$ cat config.mk
export PLATFORM = ihp-sg13g2
export DESIGN_NAME = fb_scanout
export DESIGN_NICKNAME = d
export VERILOG_FILES = /design/src/rtl/fb_scanout.sv
export SDC_FILE = /design/constraint.sdc
export NUM_CORES = 1
export LEC_CHECK = 0
export BUFFER_PORTS_ARGS = -buffer_cell sg13g2_buf_4
export CAP_MARGIN = 20
export CELL_PAD_IN_SITES_DETAIL_PLACEMENT = 1
export CELL_PAD_IN_SITES_GLOBAL_PLACEMENT = 1
export CORE_ASPECT_RATIO = 1.25
export CORE_UTILIZATION = 25
export DETAILED_ROUTE_END_ITERATION = 6
export PLACE_DENSITY = 0.59
export SYNTH_ARGS = -nofsm -noshare
export SYNTH_HDL_FRONTEND = slang
export SYNTH_SLANG_ARGS = --single-unit
$ cat constraint.sdc
create_clock -name clk -period 4.2 [get_ports clk]
set_input_delay 0 -clock clk [delete_from_list [all_inputs] [get_ports clk]]
set_output_delay 0 -clock clk [all_outputs]
set_load 0.02 [all_outputs]
$ cat src/rtl/fb_scanout.sv
// VGA scan-out engine: pixel-clock divider, h/v timing counters, 2x-upscaled
// framebuffer addressing and one-pixel-delayed colour/sync output registers.
module fb_scanout #(
    parameter int CLK_DIV         = 4,
    parameter int H_ACTIVE        = 640,
    parameter int H_FP            = 16,
    parameter int H_SYNC          = 96,
    parameter int H_BP            = 48,
    parameter int V_ACTIVE        = 480,
    parameter int V_FP            = 10,
    parameter int V_SYNC          = 2,
    parameter int V_BP            = 33,
    parameter int DISP_ADDR_WIDTH = 17
) (
    input  logic                       clk,
    input  logic                       reset_n,
    output logic                       fb_re,
    output logic [DISP_ADDR_WIDTH-1:0] fb_addr,
    input  logic [31:0]                fb_rdata,
    output logic [3:0]                 vga_r,
    output logic [3:0]                 vga_g,
    output logic [3:0]                 vga_b,
    output logic                       vga_hs,
    output logic                       vga_vs,
    output logic                       frame_start
);

    localparam int H_TOT = H_ACTIVE + H_FP + H_SYNC + H_BP;
    localparam int V_TOT = V_ACTIVE + V_FP + V_SYNC + V_BP;
    localparam int HW    = $clog2(H_TOT);
    localparam int VW    = $clog2(V_TOT);
    localparam int DW    = (CLK_DIV > 2) ? $clog2(CLK_DIV) : 1;
    localparam int AW    = DISP_ADDR_WIDTH;

    localparam logic [DW-1:0] DIV_LAST = DW'(CLK_DIV - 1);
    localparam logic [HW-1:0] H_LAST   = HW'(H_TOT - 1);
    localparam logic [HW-1:0] H_ACT    = HW'(H_ACTIVE);
    localparam logic [HW-1:0] HS_FIRST = HW'(H_ACTIVE + H_FP);
    localparam logic [HW-1:0] HS_LAST  = HW'(H_ACTIVE + H_FP + H_SYNC - 1);
    localparam logic [VW-1:0] V_LAST   = VW'(V_TOT - 1);
    localparam logic [VW-1:0] V_ACT    = VW'(V_ACTIVE);
    localparam logic [VW-1:0] VS_FIRST = VW'(V_ACTIVE + V_FP);
    localparam logic [VW-1:0] VS_LAST  = VW'(V_ACTIVE + V_FP + V_SYNC - 1);
    localparam logic [AW-1:0] ROW_W    = AW'(H_ACTIVE / 2);

    logic [DW-1:0] r_div;
    logic [HW-1:0] r_h;
    logic [VW-1:0] r_v;

    logic          w_tick;
    logic          w_h_wrap;
    logic          w_v_wrap;
    logic [HW-1:0] w_h_nxt;
    logic [VW-1:0] w_v_nxt;
    logic          w_act;
    logic          w_act_nxt;
    logic [AW-1:0] w_addr_nxt;
    logic          w_hs_low;
    logic          w_vs_low;
    logic          w_unused;

    assign w_unused = ^fb_rdata[31:12];

    always_comb begin
        w_tick   = (r_div == DIV_LAST);
        w_h_wrap = (r_h == H_LAST);
        w_v_wrap = (r_v == V_LAST);
        w_h_nxt  = r_h;
        w_v_nxt  = r_v;
        if (w_tick) begin
            w_h_nxt = w_h_wrap ? '0 : r_h + 1'b1;
            if (w_h_wrap) begin
                w_v_nxt = w_v_wrap ? '0 : r_v + 1'b1;
            end
        end
        w_act     = (r_h < H_ACT) && (r_v < V_ACT);
        w_act_nxt = (w_h_nxt < H_ACT) && (w_v_nxt < V_ACT);
        // Address is computed from the counters being entered so it is valid
        // for the whole pixel period, leaving CLK_DIV-1 clks for the read.
        w_addr_nxt = w_act_nxt ? (AW'(w_v_nxt >> 1) * ROW_W + AW'(w_h_nxt >> 1)) : '0;
        w_hs_low   = (r_h >= HS_FIRST) && (r_h <= HS_LAST);
        w_vs_low   = (r_v >= VS_FIRST) && (r_v <= VS_LAST);
    end

    always_ff @(posedge clk or negedge reset_n) begin
        if (!reset_n) begin
            r_div       <= '0;
            r_h         <= '0;
            r_v         <= '0;
            fb_re       <= 1'b0;
            fb_addr     <= '0;
            vga_r       <= '0;
            vga_g       <= '0;
            vga_b       <= '0;
            vga_hs      <= 1'b1;
            vga_vs      <= 1'b1;
            frame_start <= 1'b0;
        end else begin
            r_div       <= w_tick ? '0 : r_div + 1'b1;
            r_h         <= w_h_nxt;
            r_v         <= w_v_nxt;
            fb_re       <= w_act_nxt;
            fb_addr     <= w_addr_nxt;
            frame_start <= w_tick && w_h_wrap && w_v_wrap;
            // Colour and sync describe the pixel period just ending.
            if (w_tick) begin
                vga_r  <= w_act ? fb_rdata[11:8] : '0;
                vga_g  <= w_act ? fb_rdata[7:4]  : '0;
                vga_b  <= w_act ? fb_rdata[3:0]  : '0;
                vga_hs <= ~w_hs_low;
                vga_vs <= ~w_vs_low;
            end
        end
    end

endmodule
==> impl_metrics.json, run 1 <==
{
  "die_w_um": 179,
  "ctsLongestPathBuffers": 2,
  "first_pass_iters": 4,
  "insertion_delay_ns": 0.18,
  "vias_per_cell": 6.59,
  "holdWs_ns": 0.0136,
  "drv_fanout": 0,
  "crit_path_start": "r_div[0]",
  "relSlewSlack": 0.727,
  "arrival_ns": 2.76,
  "max_freq_ghz": 0.370,
  "row_count": 47,
  "synth.avg_cell_area_um2": 14.9,
  "gp_congestion": 0.436,
  "io_pins": 67,
  "finalHoldViolations": 0,
  "post_cts_resized": 0,
  "path_max_fanout": 8,
  "status": "complete, no violations",
  "initial_utilization": 0.254,
  "cts-buffers-inserted": 9,
  "final_common_cell": "dfrbpq_1",
  "rsz0062_at_grt": "false",
  "synth.mux.area_fraction": 0.0200,
  "syn_inst": 434,
  "die_area_um2": 38300,
  "setup_violations": 0,
  "ys_ff_latch": 55,
  "crit_type": "reg -> reg",
  "grt_pass1_wl_um": 22200,
  "grt_max_degree": 9,
  "synth_nets": 468,
  "drc": 0,
  "irDropWorstVdd_v": 0.00126,
  "n_tap_cell": 0,
  "synth_compound_area_frac": 0.137,
  "worst_hold_path_type": "in -> reg",
  "rr_worst_depth": 9,
  "min_path_cells": 3,
  "grt_overflow": 0,
  "p_per_area_nw_per_um2": 138,
  "antenna_found_initial": 0,
  "synth_simple_gate_area_frac": 0.281,
  "areaGrowthSynthToFinish_pct": 14.9,
  "cts_htree_levels": 3,
  "clock-sinks": 55,
  "synth_comb_area_leader": "simple AND/OR/NAND/NOR gates",
  "ys_types": 33,
  "synth-xor-area-share": 0.0720,
  "routed_wl_um": 14200,
  "finish.utilization": 0.292,
  "ys_seq_area_frac": 0.418,
  "place_hpwl_um": 11400,
  "hp-start": "fb_rdata[1]",
  "fillers": 1869,
  "diodes": 0,
  "worst_pin_slew_ns": 0.685,
  "slew_violations": 0,
  "required_ns": 4.26,
  "grt_usage": 0.0503,
  "clock-root-buffer": "buf_8",
  "min_period_over_period": 0.644,
  "cp-end-kind": "flop",
  "startpoint_type": "flop",
  "final_cell_mix": "dfrbpq_1, buf_4, inv_1",
  "routedWlPerCell_um": 28.5,
  "fin_crit_ns": 2.70,
  "vias": 3283,
  "port_buffers": 46,
  "ant_nets": 0,
  "die_y_um": 215,
  "cts_tree": "done",
  "setup_tns_ns": 0,
  "grt_pass1_vias": 3283,
  "drive_above_1_share": 0.122,
  "r2r-start": "r_div[0]",
  "yosys_warnings": 1,
  "syn-cell-area_um2": 6450,
  "finalClockSkew_ns": 0.00314,
  "cts.reportedPaths.clkPinSlew_ns": 0.03,
  "drt-initial-drc-count": 159,
  "nNetsFinal": 533,
  "core_um2": 25400,
  "p_leak_uw": 1.12,
  "cap_violations": 0
}
## synth_stat cells, drive strengths merged
library cell,instances,area share
and2,9,0.013
xnor2,25,0.056
or4,2,0.0045
a21oi,16,0.023
nor4,15,0.025
xor2,7,0.016
o21ai,21,0.030
and4,6,0.014
a22oi,19,0.032
mux4,1,0.0059
nand2,30,0.034
nand4,12,0.020
dfrbpq,55,0.42
nand3b,3,0.0059
nor2b,11,0.015
nor2,35,0.040
a21o,16,0.032
inv,34,0.029
or3,3,0.0059
nand3,22,0.031
nor3,18,0.030
nand2b,15,0.021
a221oi,9,0.020
and3,7,0.014
or2,6,0.0084
buf,32,0.044
mux2,5,0.014
## per-stage QoR
step           std cells  instance area [µm²]  worst slack (ns)  total power (µW)
4_1_cts              498                 7410              1.44              1030
6_report             498                 7410              1.50              1020
2_1_floorplan        434                 6450              2.08               716
3_5_place_dp         481                 7080              1.43               739
3_3_place_gp         481                 7080              1.50               738
5_1_grt              498                 7410              1.20              1050
## power breakdown
part | internal [µW] | switching (µW)
sequential | 702 | 1.96
clock | 159 | 124
combinational | 17.2 | 14.8
## metal layers
| metal | share of wire | GRT usage | wire length, µm |
|---|---|---|---|
| Metal2 | 0.56 | 0.138 | 7970 |
| Metal3 | 0.39 | 0.0702 | 5580 |
| Metal4 | 0.047 | 0.000234 | 667 |
| Metal5 | 0 | 0 | 0 |
## critical path, stage by stage, from the launching register on
cell and delay (ns):
dfrbpq_1 0.24, nand4_1 0.32, nor3_2 0.26, nand4_1 0.49, or3_1 0.25, a21oi_1 0.29
nand2b_1 0.25, buf_1 0.22, buf_1 0.20, nor2b_1 0.06
## logic make-up after synthesis
family,after synthesis
simple gates,194
compound gates,81
buf+inv,66
mux,6
flops,55
xor+xnor,32
## timing repair
action                    CTS  global route
setup buffers               0             0
hold buffers                7             0
hold endpoints to repair    7             0
## path summary, 6_finish.rpt
check / endpoint / slack, ns
setup / recovery: fb_addr[1] / 1.50
hold / removal: vga_b[1] / 0.01
setup reg to reg: fb_addr[1] / 1.50
hold reg to reg: vga_hs / 0.28
max in group asynchronous: fb_addr[11] / 2.82
min in group asynchronous: fb_addr[5] / 0.37
## layout make-up
class | instances | area [µm²] | area share
Multi-Input combinational cell | 313 | 3290 | 0.444
Sequential cell | 55 | 2690 | 0.364
Timing Repair Buffer | 86 | 1020 | 0.138
Clock buffer | 9 | 212 | 0.0287
Inverter | 34 | 185 | 0.0250
Clock inverter | 1 | 5.44 | 0.000735
## flip-flops by register name, summed over array words and instances (netlist names)
| name | count |
|---|---|
| vga_vs | 1 |
| vga_r | 4 |
| fb_re | 1 |
| vga_b | 4 |
| fb_addr | 17 |
| frame_start | 1 |
| vga_hs | 1 |
| vga_g | 4 |
| r_h | 10 |
| r_v | 10 |
| r_div | 2 |
Note: power is estimated with default switching activity, not from simulation.
==> run 2: changes to the inputs <==
ABC_AREA = 1   (was unset)
PLACE_DENSITY = 0.63   (was 0.59)
clock period = 2.37 ns   (was 4.2 ns; I/O delays follow)
==> run 2 against run 1 <==
Wire length down 28%. Clock power up 76%. Cell area down 11%. Count of clock-buffer cells in the layout unchanged. Highest routed layer unchanged.
==> impl_metrics.json, run 2 <==
{
  "status": "complete, no violations",
  "arrival_ns": 2.25,
  "largest_registers": "fb_addr x17, r_h x10, r_v x10",
  "synthFlopType": "dfrbpq_1",
  "diodes": 0,
  "vias": 2383,
  "drv_fanout": 0,
  "finalHoldViolations": 0,
  "finalClockSkew_ns": 0.00269,
  "yosysMostFrequentCell": "dfrbpq_1",
  "row_count": 41,
  "grt_max_degree": 9,
  "p_seq_frac": 0.689,
  "critPathMostFrequentCell": "nor2_2",
  "first_pass_iters": 4,
  "sw_frac_of_total": 0.138,
  "port_buffers": 46,
  "multi_input_area_um2": 2110,
  "ys_types": 25,
  "drt-initial-drc-count": 107,
  "die_area_um2": 31400,
  "pwr-share-comb": 0.035,
  "metal2_usage": 0.122,
  "setup_tns_ns": 0,
  "cts_tree": "done",
  "p_leak_uw": 0.808,
  "placed_cells": 387,
  "dp_slack_ns": 0.0486,
  "required_ns": 2.42,
  "worst_hold_path_type": "in -> async",
  "grt_pass1_vias": 2393,
  "fillers": 1431,
  "min_period_over_period": 0.926,
  "routedWlPerCell_um": 22.7,
  "io_pins": 67,
  "cts-buffers-inserted": 9,
  "synth_nets": 356,
  "grt_pass1_wl_um": 15300,
  "cp-end-kind": "flop",
  "synth.area.top_cells": "dfrbpq_1, nand2_1, xnor2_1",
  "drive_above_1_share": 0.246,
  "slew_violations": 0,
  "place_hpwl_um": 7680,
  "seqCellArea_um2": 2700,
  "ys_ff_latch": 55,
  "routed_wl_um": 10200,
  "ys_seq_area_frac": 0.534,
  "r2r-start": "r_div[0]",
  "clock-sinks": 55,
  "clock_power_share": 0.276,
  "cell_internal_pwr_uw": 1560,
  "yosys_warnings": 1,
  "p_per_area_nw_per_um2": 273,
  "critPathMaxStageDelay_ns": 0.19,
  "cp_slowest_cell": "dfrbpq_2",
  "use_metal4": 0,
  "path_max_fanout": 4,
  "setup_violations": 0,
  "gp_congestion": 0.451,
  "final_common_cell": "buf_1",
  "core_um2": 19600,
  "final_cell_mix": "buf_1, dfrbpq_1, buf_4",
  "grt_overflow": 0,
  "cts_htree_levels": 3,
  "cap_violations": 0,
  "rrSetupSlack_ns": 0.18,
  "rr_worst_depth": 21,
  "worst_pin_slew_ns": 0.257,
  "die_y_um": 194,
  "areaGrowthSynthToFinish_pct": 31.4,
  "grt_usage": 0.0440,
  "antenna_found_initial": 0,
  "n_tap_cell": 0,
  "insertion_delay_ns": 0.18,
  "ctsLongestPathBuffers": 2,
  "grt_use_metal3": 0.0614,
  "cts.reportedPaths.clkPinSlew_ns": 0.03,
  "startpoint_type": "flop",
  "largest-register": "fb_addr",
  "clock-root-buffer": "buf_8",
  "syn-cell-area_um2": 5040,
  "die_w_um": 162,
  "netlist.area_leader.share": 0.534,
  "syn_inst": 322,
  "relSlewSlack": 0.898,
  "max_freq_ghz": 0.456,
  "synth.avg_cell_area_um2": 15.7,
  "holdWs_ns": 0.0245,
  "crit_type": "reg -> reg",
  "crit_family": "simple AND/OR/NAND/NOR gates",
  "net-switching-power_uw": 250,
  "irDropWorstVdd_v": 0.00287,
  "largest_reg_flops": 17,
  "synth_top_area_cell": "dfrbpq_1",
  "path_cells": "nand2_2 > nor2_2 > inv_2 > nor2_2 > buf_1 > nand3_1 > xor2_1 > nor2_2 > xnor2_1 > nor2b_2 > a21oi_2 > nand2b_2 > nand2_2 > nand3_1 > nor2_2 > inv_2 > nor2_2 > nand2_2 > nor2_2 > nand3_1 > a21oi_1",
  "critPathBufInv": 3,
  "vias_per_cell": 5.32,
  "ant_nets": 0,
  "worstReg2RegEnd": "fb_addr[16]",
  "grt.busiest_layer": "Metal2",
  "initial_utilization": 0.257,
  "drc": 0,
  "fin_ws_ns": 0.176,
  "nNetsFinal": 483,
  "final_cells": 448,
  "fin_crit_ns": 2.19,
  "netlist_top_cells_count": "dfrbpq_1, nand2_1, inv_1, nor2_1, nand3_1"
}
[run 2: cell count changes in the layout (fill, tap and decap cells not counted), sizes merged, moves of 8 or more]
cell and change:
nand2 +23, nor2 +9, a22oi -19, buf +29, inv +13, a21o -15
nand2b -8, nor4 -14, a221oi -9
[run 2: worst max path at each step]
stage          startpoint           to  slack [ns]  cells past startpoint
3_5_place_dp     r_div[0]  fb_addr[16]        0.05                     20
5_1_grt          r_div[0]  fb_addr[16]       -0.04                     21
4_1_cts          r_div[0]  fb_addr[16]        0.03                     20
2_1_floorplan    r_div[0]  fb_addr[16]        0.38                     20
6_report         r_div[0]  fb_addr[16]        0.18                     21
3_3_place_gp     r_div[0]  fb_addr[16]        0.10                     20
[run 2: timing repair]
action | 4_1_cts | 5_1_grt
setup buffers | 0 | 39
hold endpoints to repair | 12 | 0
hold buffers | 12 | 0
endpoints found under the setup margin | 0 | 7
gates resized for setup | 0 | 18
[run 2: per-stage QoR]
stage / total power (µW) / utilization / cell area (µm²)
3_3_place_gp: 1310 / 0.298 / 5850
6_report: 1810 / 0.338 / 6630
2_1_floorplan: 1270 / - / 5040
4_1_cts: 1830 / 0.319 / 6270
5_1_grt: 1870 / 0.338 / 6630
3_5_place_dp: 1310 / 0.298 / 5850
[run 2: cell families (layout without fill, tap and decap cells)]
kind of cell,Yosys count,count (layout),share of synthesized area
buffers and inverters,51,177,0.0579
flip-flops,55,55,0.534
AO/OA/AOI/OAI,29,29,0.0529
XOR/XNOR,25,25,0.0719
AND/OR/NAND/NOR,162,162,0.283
[run 2: power groups by stage]
stage               logic [µW]  clock network [µW]  registers [µW]
floorplan                 5.06                   0            1260
global placement          50.3                   0            1260
detailed placement        51.1                   0            1260
CTS                       63.9                 518            1250
global route              68.3                 549            1250
finish                    62.7                 501            1250
[run 2: layout make-up]
| cell class | count | area share |
|---|---|---|
| Multi-Input combinational cell | 216 | 0.319 |
| Sequential cell | 55 | 0.407 |
| Clock buffer | 9 | 0.0320 |
| Timing Repair Buffer | 120 | 0.202 |
| Clock inverter | 1 | 0.000821 |
| Inverter | 47 | 0.0397 |
[run 2: metal layers]
| metal | wire length (µm) | vias to the layer above | share of wire |
|---|---|---|---|
| Metal5 | 0 | - | 0 |
| Metal4 | 59 | 0 | 0.0058 |
| Metal3 | 3960 | 12 | 0.39 |
| Metal2 | 6150 | 1052 | 0.61 |
| Metal1 | - | 1319 | - |
